===== src/rtl/filter_sched_pkg.sv =====
// Shared helpers for the multi-channel boxcar scheduler: index sizing and
// elaboration-time width checks.
package filter_sched_pkg;

   localparam int unsigned MinOrder    = 2;
   localparam int unsigned MinChannels = 2;

   // Channel index width; a single-bit index is kept even for degenerate counts.
   function automatic int unsigned ch_idx_w(input int unsigned n);
      return (n > 1) ? $clog2(n) : 1;
   endfunction

   function automatic bit width_ok(input int unsigned in_w,
                                   input int unsigned out_w,
                                   input int unsigned order);
      return out_w >= in_w + $clog2(order);
   endfunction

   function automatic int unsigned cnt_w(input int unsigned order);
      return $clog2(order + 1);
   endfunction

endpackage


===== src/rtl/rr_arbiter.sv =====
// Round-robin arbiter: grants the first request at or above the pointer,
// wrapping; the pointer moves past the winner when advance_i is strobed.
module rr_arbiter
   import filter_sched_pkg::*;
#(
   parameter int unsigned CHANNELS = 4
) (
   input  logic                              clk_i,
   input  logic                              rst_ni,
   input  logic                              clear_i,
   input  logic                              enable_i,
   input  logic                              advance_i,
   input  logic [CHANNELS-1:0]               req_i,
   output logic [CHANNELS-1:0]               grant_o,
   output logic [ch_idx_w(CHANNELS)-1:0]     grant_idx_o
);

   localparam int unsigned IdxW = ch_idx_w(CHANNELS);

   logic [IdxW-1:0] ptr_q, ptr_d;
   logic            found;

   always_comb begin
      int unsigned c;
      grant_o     = '0;
      grant_idx_o = '0;
      found       = 1'b0;
      for (int unsigned i = 0; i < CHANNELS; i++) begin
         c = int'(ptr_q) + i;
         if (c >= CHANNELS) c = c - CHANNELS;
         if (!found && enable_i && req_i[c]) begin
            found       = 1'b1;
            grant_o[c]  = 1'b1;
            grant_idx_o = IdxW'(c);
         end
      end
   end

   always_comb begin
      ptr_d = ptr_q;
      if (advance_i) begin
         ptr_d = (grant_idx_o == IdxW'(CHANNELS - 1)) ? '0 : grant_idx_o + 1'b1;
      end
   end

   always_ff @(posedge clk_i) begin
      if (!rst_ni || clear_i) begin
         ptr_q <= '0;
      end else begin
         ptr_q <= ptr_d;
      end
   end

endmodule


===== src/rtl/filter_ch_scheduler.sv =====
// Time-shared moving-average filter: one boxcar datapath serving CHANNELS
// streams through a round-robin arbiter, results tagged by channel.
module filter_ch_scheduler
   import filter_sched_pkg::*;
#(
   parameter int unsigned INPUT_WIDTH  = 16,
   parameter int unsigned OUTPUT_WIDTH = 18,
   parameter int unsigned ORDER        = 4,
   parameter int unsigned CHANNELS     = 4
) (
   input  logic                              clk,
   input  logic                              nrst,
   input  logic                              flush,
   input  logic [CHANNELS-1:0]               in_valid,
   input  logic [CHANNELS*INPUT_WIDTH-1:0]   in_data,
   output logic [CHANNELS-1:0]               in_ready,
   output logic                              out_valid,
   input  logic                              out_ready,
   output logic [ch_idx_w(CHANNELS)-1:0]     out_ch,
   output logic [OUTPUT_WIDTH-1:0]           out_result,
   output logic                              out_warm
);

   localparam int unsigned ChW  = ch_idx_w(CHANNELS);
   localparam int unsigned CntW = cnt_w(ORDER);

   if (!width_ok(INPUT_WIDTH, OUTPUT_WIDTH, ORDER)) begin : g_bad_width
      $error("OUTPUT_WIDTH too narrow for INPUT_WIDTH and ORDER");
   end
   if (ORDER < MinOrder) begin : g_bad_order
      $error("ORDER must be at least 2");
   end
   if (CHANNELS < MinChannels) begin : g_bad_channels
      $error("CHANNELS must be at least 2");
   end

   // hist[0] is the newest sample, hist[ORDER-1] the one about to drop out.
   typedef struct packed {
      logic [ORDER-1:0][INPUT_WIDTH-1:0] hist;
      logic [OUTPUT_WIDTH-1:0]           sum;
      logic [CntW-1:0]                   cnt;
   } ch_state_t;

   ch_state_t               st_q [CHANNELS];
   ch_state_t               cur_st, new_st;

   logic                    out_valid_q;
   logic [ChW-1:0]          out_ch_q;
   logic [OUTPUT_WIDTH-1:0] out_result_q;
   logic                    out_warm_q;

   logic                    stall, enable, accept;
   logic [CHANNELS-1:0]     grant;
   logic [ChW-1:0]          gidx;
   logic [INPUT_WIDTH-1:0]  sample;

   assign stall  = out_valid_q && !out_ready;
   assign enable = nrst && !flush && !stall;
   assign accept = |grant;

   rr_arbiter #(
      .CHANNELS (CHANNELS)
   ) u_arb (
      .clk_i       (clk),
      .rst_ni      (nrst),
      .clear_i     (flush),
      .enable_i    (enable),
      .advance_i   (accept),
      .req_i       (in_valid),
      .grant_o     (grant),
      .grant_idx_o (gidx)
   );

   assign sample = in_data[int'(gidx)*INPUT_WIDTH +: INPUT_WIDTH];

   always_comb begin
      cur_st      = st_q[gidx];
      new_st      = cur_st;
      new_st.hist = {cur_st.hist[ORDER-2:0], sample};
      // Subtract before add keeps the intermediate within the running-sum range.
      new_st.sum  = cur_st.sum - OUTPUT_WIDTH'(cur_st.hist[ORDER-1]) + OUTPUT_WIDTH'(sample);
      new_st.cnt  = (cur_st.cnt == CntW'(ORDER)) ? cur_st.cnt : cur_st.cnt + 1'b1;
   end

   always_ff @(posedge clk) begin
      if (!nrst || flush) begin
         for (int k = 0; k < CHANNELS; k++) begin
            st_q[k] <= '0;
         end
         out_valid_q  <= 1'b0;
         out_ch_q     <= '0;
         out_result_q <= '0;
         out_warm_q   <= 1'b0;
      end else if (accept) begin
         st_q[gidx]   <= new_st;
         out_valid_q  <= 1'b1;
         out_ch_q     <= gidx;
         out_result_q <= new_st.sum;
         out_warm_q   <= (new_st.cnt == CntW'(ORDER));
      end else if (!stall) begin
         out_valid_q  <= 1'b0;
      end
   end

   assign in_ready   = grant;
   assign out_valid  = out_valid_q;
   assign out_ch     = out_ch_q;
   assign out_result = out_result_q;
   assign out_warm   = out_warm_q;

endmodule

===== config.mk =====
export PLATFORM = asap7
export DESIGN_NAME = filter_ch_scheduler
export DESIGN_NICKNAME = d
export VERILOG_FILES = /design/src/rtl/filter_sched_pkg.sv /design/src/rtl/rr_arbiter.sv /design/src/rtl/filter_ch_scheduler.sv
export SDC_FILE = /design/constraint.sdc
export NUM_CORES = 1
export LEC_CHECK = 0
export BUFFER_PORTS_ARGS = -buffer_cell BUFx2_ASAP7_75t_R
export CORE_MARGIN = 2.5
export CORE_UTILIZATION = 60
export CORNER = TC
export DETAILED_ROUTE_END_ITERATION = 8
export PLACE_DENSITY = 0.86
export SYNTH_ARGS = -nofsm -noshare
export SYNTH_HDL_FRONTEND = slang
export SYNTH_SLANG_ARGS = --single-unit
export TNS_END_PERCENT = 100

===== constraint.sdc =====
# times in ps, capacitances in fF
create_clock -name clk -period 1850 [get_ports clk]
set_clock_uncertainty 5 [all_clocks]
set_input_delay 0 -clock clk [delete_from_list [all_inputs] [get_ports clk]]
set_output_delay 0 -clock clk [all_outputs]
set_load 1 [all_outputs]

## After elaboration in Yosys (flattened, before gate mapping)

Memory sizes are Yosys's and may differ from the RTL's.
Cells that the tools add are included.
Widths: inputs -> output; s select.

- Multiplexer cells: 43
- Reductions and logical operators: 24
- $lt $le $gt $ge: 12
- Shift-type cells: 1
- Equal/unequal tests: 4
- Bitwise gates (word level): 3
- Add/sub/neg operators: 11

Operators with widths:

| cell | count |
|---|---|
| $ge 32x1->1 const B | 4 |
| $lt 32x3->1 const B | 4 |
| $mux 32 | 4 |
| $ge 32x3->1 const B | 3 |
| $sub 32x3->32 const B | 3 |
| $mux 85 | 1 |
| $reduce_or 85->1 | 1 |
| $shiftx 64x7->16 | 1 |
| $mux 1 | 19 |
| $add 18x16->18 | 1 |
| $sub 18x16->18 | 1 |
| $mux 4 | 4 |
| $logic_and 1x1->1 | 14 |
| $mux 2 | 6 |
| $or 4x4->4 | 3 |
| $bmux 1 s2 | 4 |
| $demux 1 s2 | 4 |
| $logic_not 1->1 | 7 |
| $add 2x2->3 const B | 2 |
| $eq 3x3->1 const B | 2 |
| $reduce_or 4->1 | 1 |
| $sub 2x3->4 const B | 1 |
| $add 2x1->3 const B | 1 |
| $add 3x1->3 const B | 1 |
| other kinds (6) | 6 |

- Bits in registers: 24
- Memories: 1
- Output and inout port bits: 26
- RAM bits: 340

Memories:

| name | depth | width | read ports | clocked after memory_dff | write ports | line | text |
|---|---|---|---|---|---|---|---|
| st_q | 4 | 85 | 1 | 0 | 4 | filter_ch_scheduler.sv:44 | `ch_state_t st_q [CHANNELS];` |

## Logic depth before layout (Yosys ltp)

Gate-level depths: netlist of run 1.

- Word-level depth: 24
- Mapped depth: 29
- Mapped depth without buffers: 23

## Cells and area by module

A second synthesis of run 1 with hierarchy kept.

- Cell total of the unflattened synthesis: 1932
- Area total of the unflattened synthesis: 253.109 µm²

Modules (own cells, without submodules):

| module | times used | area an instance (µm²) | cells each |
|---|---|---|---|
| filter_ch_scheduler | 1 | 246.519 | 1872 |
| rr_arbiter | 1 | 6.590 | 60 |

## Least setup slack after synthesis of run 1

OpenSTA, ideal clock, no wires.

- Path kind: reg2reg
- From: register u_arb.ptr_q[0]
- To: register out_result_q[17], in the netlist out_result[17]
- Cell stages (with the launch flop): 29
- Path slack: 954.6 ps
- Clock period less this slack: 895.4 ps
- Data required time: 1825.0 ps
- Data arrival time: 870.4 ps
- Path buffers: 5
- Path through: DFFHQNx1 > BUFx6f > AND2x4 > AOI21x1 > AND3x1 > NOR2x1 > AO21x1 > BUFx6f > NAND2x2 > BUFx3 > BUFx4f > BUFx2 > AO221x1 > NAND2x1 > INVx1 > FAx1 > INVx1 > FAx1 > FAx1 > MAJx2 > AO21x1 > AND5x1 > OA221x2 > OR4x1 > OA211x2 > MAJx2 > NOR3x1 > OA21x2 > OA31x2

- Word-level cells in the longest chain between the ends: 21
- Elaborated cells on any way between the ends: 72

Ends and longest elaborated chain:

| element | line | text |
|---|---|---|
| start: declaration | rr_arbiter.sv:20 | `logic [IdxW-1:0] ptr_q, ptr_d;` |
| start signal: assignment | rr_arbiter.sv:50 | `ptr_q <= ptr_d;` |
| branches (longest 21 deep; another with $sub 32x3->32) | - |  |
| end signal: assignment | filter_ch_scheduler.sv:98 | `out_result_q <= new_st.sum;` |
| end: declaration | filter_ch_scheduler.sv:49 | `logic [OUTPUT_WIDTH-1:0] out_result_q;` |

Several ways; the timed one is not identified. The select of a mux whose other input is x is not followed.
A chain may end at the register's enable or synchronous reset.

## Worst setup path in the final report of run 1

Same ends and word-level chain as after synthesis.

==> reports/qor.yml, run 1 <==
path_class: "reg2reg"
synth.area.top_cells: "DFFHQNx1 38%, OAI21x1 12%, OR3x1 8.2%"
grt_pass1_wl_mm: 10.9
final_core_util_pct: 67.1
synth_cell_types: 41
async_flop_share_pct: 0
layoutNonFillerInstCount: 2554
cts_resized: 0
via_per_inst: 8.88
synth_top_area_share_pct: 38.1
clockBufferDepth: 3
ys_seq_elements: 364
diodes: 0
reg2regPathDepth: 23
cts.sinks: 364
worst-path-max-fanout: 92
synth_area_um2: 279
grt_max_degree: 139
dp.final_hpwl_mm: 4.02
synthCells: 2153
wire_per_inst_um: 2.84
nNetsFinal: 2472
cts_setup_buffers: 0
die_area_um2: 705
clkLatencyLatePin_ps: 93
status: "complete, but fails checks"
ys_seq_area_share_pct: 38.1
grtUsageTotal_pct: 11.7
drt_iter0_drc: 850
fin_crit_ps: 1250
period_share_pct: 67.6
yosys-top-cells-count: "364 x DFFHQNx1, 279 x OAI21x1, 261 x OR3x1"
vias: 22684
drtAntennaViolNets: 0
synth_largest_area_cell: "DFFHQNx1"
die-width_um: 26.6
fillCellCount: 1966
synth_nets: 2242
die_h_um: 26.6
core-area_um2: 458
drt-total-wl_mm: 7.27
power_density_mw_per_mm2: 2260
final_max_slew_viol_count: 30
holdPathStages: 6
p_leak_uw: 0.286
first_global_vias: 19801
maxCapViolations: 0
hold_viol: 0
rows: 79
drive_gt1_share_pct: 28.8
setup_viol: 0
start_kind: "flop"
violations: "max-slew violations"
clock.fmax_ghz: 0.800
overflow: 0
critPathArrivalTime_ps: 1322
ys_dominant_reg_cell: "DFFHQNx1"
slew_headroom_pct: -5.00
pin_count: 98
drc: 0
cts_tree: "built"
cts_buffers: 20
cts_root_buffer: "BUFx8"
cp-end-kind: "flop"
dp_cells: 2211
clk_pin_slew_ps: 17
portBuffers: 97
setup_tns_ps: 0
synth.most_common_cell: "DFFHQNx1"
crit_required_ps: 1922
areaGrowthSynthToFinish_pct: 10.2
drtPass1Iterations: 5
cts_hold_buffers: 306
rsz0062_at_grt: "false"
worstMarginPinSlew_ps: 336
vdd_drop_max_mv: 1.88
syn_avg_cell_area_um2: 0.130
htree_levels: 1
gp_congestion: 0.588
synth_warnings: 1
start_util_pct: 60.8
hold_path.class: "in2reg"
[final cells by class]
class	count	area [um2]	share of cell area, %
inverters	134	5.95	1.94
clock buffers	33	8.24	2.68
multi-input cells	1437	150	48.9
well taps	158	4.61	1.50
flip-flops and latches	364	106	34.5
repair buffers	426	31.9	10.4
clock inverters	2	0.146	0.0474
[worst paths after layout]
| path | from | endpoint | slack, ps |
|---|---|---|---|
| max | u_arb.ptr_q[0] | out_result[17] | 600 |
| max reg2reg | u_arb.ptr_q[0] | out_result[17] | 600 |
| min | in_data[18] | st_q[1][23] | 3 |
| min reg2reg | st_q[2][23] | st_q[2][39] | 41 |
[critical path, stage by stage (launching register included)]
cell,delay (ps)
DFFHQNx1,94
INVx2,48
OR3x1,39
OA211x2,41
OR4x2,45
BUFx3,60
NAND2x1,144
BUFx6f,71
AOI211x1,46
OA211x2,52
OR3x1,53
INVx1,24
FAx1,32
FAx1,45
MAJx2,36
AO21x1,25
AND5x1,46
OA221x2,29
OA21x2,24
OA211x2,31
MAJx2,29
AND3x1,54
OA21x2,38
OA31x2,27
[placed cells by master (no fill, tap or decap), types with 17 or more instances in the layout]
cell type and n:
BUFx2 410, DFFHQNx1 364, OAI21x1 279, OR3x1 261, AND3x1 260, AO21x1 211
INVx1 128, AO221x1 92, OA21x2 81, OA211x2 43, AND2x2 26, NOR2x1 26
NAND2x1 24, AOI21x1 18, BUFx16f 18, FAx1 17
[kinds of logic (layout without fill, tap and decap cells)]
group,Yosys count,in the layout,share of synthesized area (%)
buffers and inverters,352,595,8.02
AND/OR/NAND/NOR,622,622,19.8
XOR/XNOR,29,29,1.67
AO/OA/AOI/OAI,761,761,30.9
flip-flops,364,364,38.1
adder cells (fa/ha/maj),25,25,1.62
[metal layers]
| layer | global-route usage [%] | wire (um) | vias to the layer above | part of all wire [%] |
|---|---|---|---|---|
| M1 | - | - | 8123 | - |
| M2 | 26.8 | 2140 | 11789 | 29 |
| M3 | 23.9 | 3550 | 2498 | 49 |
| M4 | 3.84 | 1330 | 266 | 18 |
| M5 | 2.09 | 246 | 8 | 3.4 |
| M6 | 0 | 7 | 0 | 0.096 |
| M7 | 0 | 0 | - | 0 |
[metrics by stage]
stage	hold WS (ps)	cell area [um2]	worst slack (ps)	power [uW]
floorplan	3.20	279	955	480
global placement	21.1	277	691	510
detailed placement	21.6	277	672	513
CTS	0.680	307	672	690
global route	1.27	307	580	708
finish	3.26	307	600	696
[registers in the layout, summed over array words and instances (netlist names)]
signal       cells
out_valid        1
out_warm         1
st_q           340
out_result      18
out_ch           2
u_arb.ptr_q      2
[power breakdown]
| part | internal (uW) | switching (uW) |
|---|---|---|
| sequential | 261 | 8.59 |
| clock | 92.9 | 81.3 |
| combinational | 112 | 140 |
(Power assumes the default switching activity.)
==> run 2: changes to the inputs <==
Clock period 1850 ps to 1257 ps, I/O delays scaled along.
==> reports/qor.yml, run 2 (synthesized netlist as in run 1, its figures left out) <==
status: "complete, but fails checks"  # unchanged
violations: "max-slew violations"  # unchanged
slew_headroom_pct: -1.86  # was -5.00%
path_class: "reg2reg"  # unchanged
die-width_um: 26.6  # unchanged
grt_max_degree: 189  # was 139
die_area_um2: 705  # unchanged
power_density_mw_per_mm2: 3320  # was 2260 mW/mm2
diodes: 0  # unchanged
vdd_drop_max_mv: 2.20  # was 1.88 mV
grt_pass1_wl_mm: 11.2  # was 10.9 mm
drtAntennaViolNets: 0  # unchanged
layout_commonest_cell: "BUFx2"  # unchanged
cts.sinks: 364  # unchanged
m4_length_mm: 1.35  # was 1.33 mm
start_kind: "flop"  # unchanged
drt_iter0_drc: 920  # was 850
grtUsageTotal_pct: 12.1  # was 11.7%
vias: 23081  # was 22684
drc: 0  # unchanged
layout_common_cells: "410 x BUFx2, 364 x DFFHQNx1, 279 x OAI21x1, 261 x OR3x1, 260 x AND3x1"  # unchanged
drive_gt1_share_pct: 28.9  # was 28.8%
hold_path.class: "in2reg"  # unchanged
post-place-ws_ps: 182  # was 672 ps
cts_root_buffer: "BUFx8"  # unchanged
rsz0062_at_grt: "false"  # unchanged
clockBufferDepth: 3  # unchanged
first_global_vias: 20246  # was 19801
overflow: 0  # unchanged
pin_count: 98  # unchanged
drtPass1Iterations: 5  # unchanged
finalWorstSetupSlack_ps: 139  # was 600 ps
nNetsFinal: 2478  # was 2472
cts_buffers: 20  # unchanged
p_leak_uw: 0.287  # was 0.286 uW
holdWs_ps: 0.256  # was 3.26 ps
clkLatencyLatePin_ps: 95  # was 93 ps
wl_m2_mm: 2.17  # was 2.14 mm
dp.final_hpwl_mm: 4.16  # was 4.02 mm
setup_viol: 0  # unchanged
wire_per_inst_um: 2.91  # was 2.84 um
portBuffers: 97  # unchanged
period_share_pct: 88.9  # was 67.6%
wl_m3_mm: 3.61  # was 3.55 mm
maxCapViolations: 0  # unchanged
drt-total-wl_mm: 7.43  # was 7.27 mm
critPathArrivalTime_ps: 1191  # was 1322 ps
cp-end-kind: "flop"  # unchanged
crit_required_ps: 1330  # was 1922 ps
worst-path-max-fanout: 60  # was 92
clk_pin_slew_ps: 20  # was 17 ps
start_util_pct: 60.8  # unchanged
gp_congestion: 0.575  # was 0.588
fillCellCount: 1944  # was 1966
worstMarginPinSlew_ps: 326  # was 336 ps
fin_crit_ps: 1118  # was 1250 ps
setup_tns_ps: 0  # unchanged
clock.fmax_ghz: 0.895  # was 0.800 GHz
core-area_um2: 458  # unchanged
cts_tree: "built"  # unchanged
final_max_slew_viol_count: 40  # was 30
largest_reg_flops: 340  # unchanged
die_h_um: 26.6  # unchanged
hold_viol: 0  # unchanged
rows: 79  # unchanged
htree_levels: 1  # unchanged
areaGrowthSynthToFinish_pct: 10.4  # was 10.2%
via_per_inst: 9.02  # was 8.88
cts_setup_buffers: 0  # unchanged
top_register: "st_q"  # unchanged
## run 2: cell count changes in the layout (fill, tap and decap cells not counted)
cell,change
BUFx3,+10
CKINVDCx5p33,+1
BUFx24,+1
BUFx6f,-5
INVx3,-1
BUFx10,-1
## run 2: path summary, 6_finish.rpt
path	endpoint	slack, ps	from	depth (start not counted)
worst max register to register	out_result[17]	139	u_arb.ptr_q[0]	21
worst max-delay path	out_result[17]	139	u_arb.ptr_q[0]	21
worst min register to register	st_q[3][77]	42	st_q[3][61]	1
worst min-delay path	out_valid	0.3	out_ready	7
## run 2: power breakdown
part | switching (uW) | internal (uW)
registers | 12.8 | 384
clock network | 120 | 136
logic | 206 | 165
total | 338 | 685
## run 2: what timing repair did
action,CTS,global route
gates resized for setup,0,0
hold buffers,306,1
setup endpoints to repair,0,0
hold endpoints to repair,71,1
## run 2: per-stage QoR
step	utilization [%]	cells	total power (uW)	area (um2)
2_1_floorplan	-	2153	707	279
3_3_place_gp	60.4	2218	751	277
3_5_place_dp	60.4	2218	755	277
4_1_cts	67.2	2558	1010	308
5_1_grt	67.2	2559	1040	308
6_report	67.2	2559	1020	308
## run 2: final cells by class
| type | instances | area [um2] | area share, % |
|---|---|---|---|
| multi-input combinational | 1437 | 150 | 48.8 |
| sequential | 364 | 106 | 34.5 |
| timing repair buffer | 432 | 32.4 | 10.5 |
| clock buffer | 32 | 8.14 | 2.64 |
| inverter | 134 | 5.95 | 1.93 |
| tap | 158 | 4.61 | 1.50 |
| clock inverter | 2 | 0.394 | 0.128 |
## run 2: worst max-delay path, stage by stage, from the launching register on
cell and delay [ps]:
DFFHQNx1 93, INVx2 47, AOI21x1 40, AND3x1 33
NOR2x1 16, AO21x2 64, NAND2x2 125, BUFx3 79
AO21x1 34, BUFx2 19, OAI21x1 15, FAx1 104
XOR2x2 56, AND3x1 18, AO221x1 35, OA221x2 39
OR4x1 37, OA211x2 42, MAJx2 33, NOR3x1 42
OA21x2 41, OA31x2 28
## run 2: per-layer routing
metal / global-route usage, % / share of wire (%)
M2: 27.3 / 29
M3: 24.8 / 49
M4: 3.81 / 18
M5: 2.64 / 4.0
M6: 0 / 0.054
M7: 0 / 0
==> run 3: changes to the inputs <==
Settings changed: CTS_CLUSTER_DIAMETER from default to 15, SYNTH_HIERARCHICAL from default to 1, SYNTH_MINIMUM_KEEP_SIZE from default to 0.
==> reports/qor.yml, run 3 <==
grtUsageTotal_pct: 9.59  # was 12.1%
top_register: "st_q"  # unchanged
synth_nets: 2020  # was 2242
pin_count: 98  # unchanged
ys_seq_elements: 364  # unchanged
start_kind: "flop"  # unchanged
drtAntennaViolNets: 0  # unchanged
areaGrowthSynthToFinish_pct: 7.96  # was 10.4%
path_class: "reg2reg"  # unchanged
clkLatencyLatePin_ps: 104  # was 95 ps
hold_viol: 0  # unchanged
synth_fa_ha_area_share_pct: 2.02  # was 1.62%
overflow: 0  # unchanged
drtPass1Iterations: 4  # was 5
start_util_pct: 61.1  # was 60.8%
fillCellCount: 1839  # was 1944
grt_max_degree: 138  # was 189
ys_dominant_reg_cell: "DFFHQNx1"  # unchanged
p_leak_uw: 0.249  # was 0.287 uW
fin_area_um2: 273  # was 308 um2
synth_largest_area_cell: "DFFHQNx1"  # unchanged
holdWs_ps: 3.57  # was 0.256 ps
rows: 75  # was 79
vias: 17889  # was 23081
via_per_inst: 8.07  # was 9.02
slew_headroom_pct: -9.72  # was -1.86%
crit_required_ps: 1334  # was 1330 ps
gp_congestion: 0.597  # was 0.575
diodes: 0  # unchanged
drive_gt1_share_pct: 27.2  # was 28.9%
cts_tree: "built"  # unchanged
power_density_mw_per_mm2: 4760  # was 3320 mW/mm2
clock.fmax_ghz: 1.00  # was 0.895 GHz
synth_area_um2: 253  # was 279 um2
wire_per_inst_um: 2.39  # was 2.91 um
nNetsFinal: 2127  # was 2478
setup_viol: 0  # unchanged
period_share_pct: 79.5  # was 88.9%
rsz0062_at_grt: "false"  # unchanged
synth_cell_types: 45  # was 41
clk_pin_slew_ps: 16  # was 20 ps
die-width_um: 25.5  # was 26.6 um
final_max_slew_viol_count: 64  # was 40
critPathArrivalTime_ps: 1077  # was 1191 ps
layout_commonest_cell: "DFFHQNx1"  # was BUFx2
worstMarginPinSlew_ps: 351  # was 326 ps
syn_avg_cell_area_um2: 0.131  # was 0.130 um2
synth_xor_area_share_pct: 1.71  # was 1.67%
violations: "max-slew violations"  # unchanged
cts.sinks: 364  # unchanged
cts_root_buffer: "BUFx4"  # was BUFx8
synth.most_common_cell: "DFFHQNx1"  # unchanged
wl_m2_mm: 1.86  # was 2.17 mm
synth_comb_area_leader: "compound AO/OA/AOI/OAI gates"  # unchanged
vdd_drop_max_mv: 2.23  # was 2.20 mV
fin_crit_ps: 1000  # was 1118 ps
core-area_um2: 414  # was 458 um2
ys_seq_area_share_pct: 41.9  # was 38.1%
synth.area.top_cells: "DFFHQNx1 42%, OAI21x1 11%, OR3x1 8.7%"  # was DFFHQNx1 38%, OAI21x1 12%, OR3x1 8.2%
yosys.area_share.simple_pct: 19.8  # about the same
drc: 0  # unchanged
synthCells: 1932  # was 2153
synth-compound-area-share_pct: 25.8  # was 30.9%
m4_length_um: 672  # was 1.35 mm
cp-end-kind: "flop"  # unchanged
drt-total-wl_mm: 5.30  # was 7.43 mm
synth_warnings: 33  # was 1
hold_path.class: "in2reg"  # unchanged
clockBufferDepth: 3  # unchanged
dp.final_hpwl_mm: 3.24  # was 4.16 mm
die_area_um2: 652  # was 705 um2
layout_common_cells: "364 x DFFHQNx1, 251 x OR3x1, 240 x BUFx2, 239 x OAI21x1"  # was 410 x BUFx2, 364 x DFFHQNx1, 279 x OAI21x1, 261 x OR3x1, 260 x AND3x1
synth_top_area_share_pct: 41.9  # was 38.1%
die_h_um: 25.5  # was 26.6 um
async_flop_share_pct: 0  # unchanged
postPlaceCellArea_um2: 253  # was 277 um2
yosys-top-cells-count: "364 x DFFHQNx1, 251 x OR3x1, 239 x OAI21x1"  # was 364 x DFFHQNx1, 279 x OAI21x1, 261 x OR3x1
portBuffers: 97  # unchanged
htree_levels: 2  # was 1
cts_buffers: 43  # was 20
wl_m3_mm: 2.59  # was 3.61 mm
grt_pass1_wl_mm: 8.31  # was 11.2 mm
maxCapViolations: 0  # unchanged
status: "complete, but fails checks"  # unchanged
setup_tns_ps: 0  # unchanged
largest_reg_flops: 340  # unchanged
worst-path-max-fanout: 129  # was 60
first_global_vias: 16184  # was 20246
drt_iter0_drc: 557  # was 920
## run 3: cell types whose count changed after synthesis, sizes merged, moves of 21 or more
cell,delta
NAND2,+50
AO21,-26
OA21,-61
AND4,+51
NOR2,+21
AO221,-85
INV,+56
OAI21,-40
OR2,+30
OAI22,+30
AND2,+33
BUF,-37
AND3,-239
## run 3: cell families (layout without fill, tap and decap cells)
group | Yosys count | in the layout
buffers and inverters | 371 | 506
AND/OR/NAND/NOR | 557 | 557
AO/OA/AOI/OAI | 583 | 583
adder cells (fa/ha/maj) | 30 | 30
flip-flops | 364 | 364
XOR/XNOR | 27 | 27
## run 3: worst max-delay path: stages, from the launching register on
cell      delay, ps
DFFHQNx1        101
INVx1            40
OA211x2          56
OA221x2          45
AOI221x1         18
AO21x2           36
INVx4            16
BUFx6f           34
NAND2x1          56
OA211x2          35
BUFx2            20
AO21x1           24
FAx1             97
FAx1             42
INVx1            22
AO221x1          38
AO31x2           27
AO31x2           25
AO31x2           24
AO221x1          33
XOR2x2           38
NAND2x1          18
OAI21x1          21
## run 3: final timing paths
check,startpoint,to,slack (ps),depth (start not counted)
worst max-delay path,u_arb/ptr_q[1],st_q[2][19],257,22
worst min-delay path,in_data[1],st_q[2][22],4,7
worst max register to register,u_arb/ptr_q[1],st_q[2][19],257,22
worst min register to register,st_q[1][34],st_q[1][50],40,1
## run 3: final cells by class
type / instances / area, um2 / share of cell area (%)
Multi-Input combinational cell: 1197 / 125 / 45.7
Clock buffer: 73 / 11.0 / 4.04
Timing Repair Buffer: 243 / 18.5 / 6.77
Tap cell: 150 / 4.37 / 1.60
Inverter: 190 / 8.38 / 3.07
Sequential cell: 364 / 106 / 38.8
## run 3: power by group
group	switching, uW	total, uW	internal, uW
clock	120	284	163
sequential	15.0	400	385
combinational	340	617	277
total	476	1300	825
## run 3: through the flow
step	std cells	total power (uW)	util, %	setup WS, ps
after global placement	2015	989	61.0	344
after CTS	2216	1290	65.9	332
final	2217	1300	65.9	257
after floorplan	1932	949	-	328
after global routing	2217	1330	65.9	275
after detailed placement	2015	998	61.0	323
## run 3: timing repair
| item | 4_1_cts | 5_1_grt |
|---|---|---|
| hold buffers | 128 | 1 |
| setup endpoints to repair | 0 | 0 |
| setup buffers | 0 | 0 |
| resized for setup | 0 | 0 |
| hold endpoints to repair | 81 | 1 |
## run 3: per-layer routing
| layer | global-route usage [%] | share of wire [%] |
|---|---|---|
| M2 | 22.2 | 35 |
| M3 | 19.3 | 49 |
| M4 | 2.86 | 13 |
| M5 | 2.15 | 3.2 |
| M6 | 0.121 | 0.11 |
| M7 | 0 | 0 |
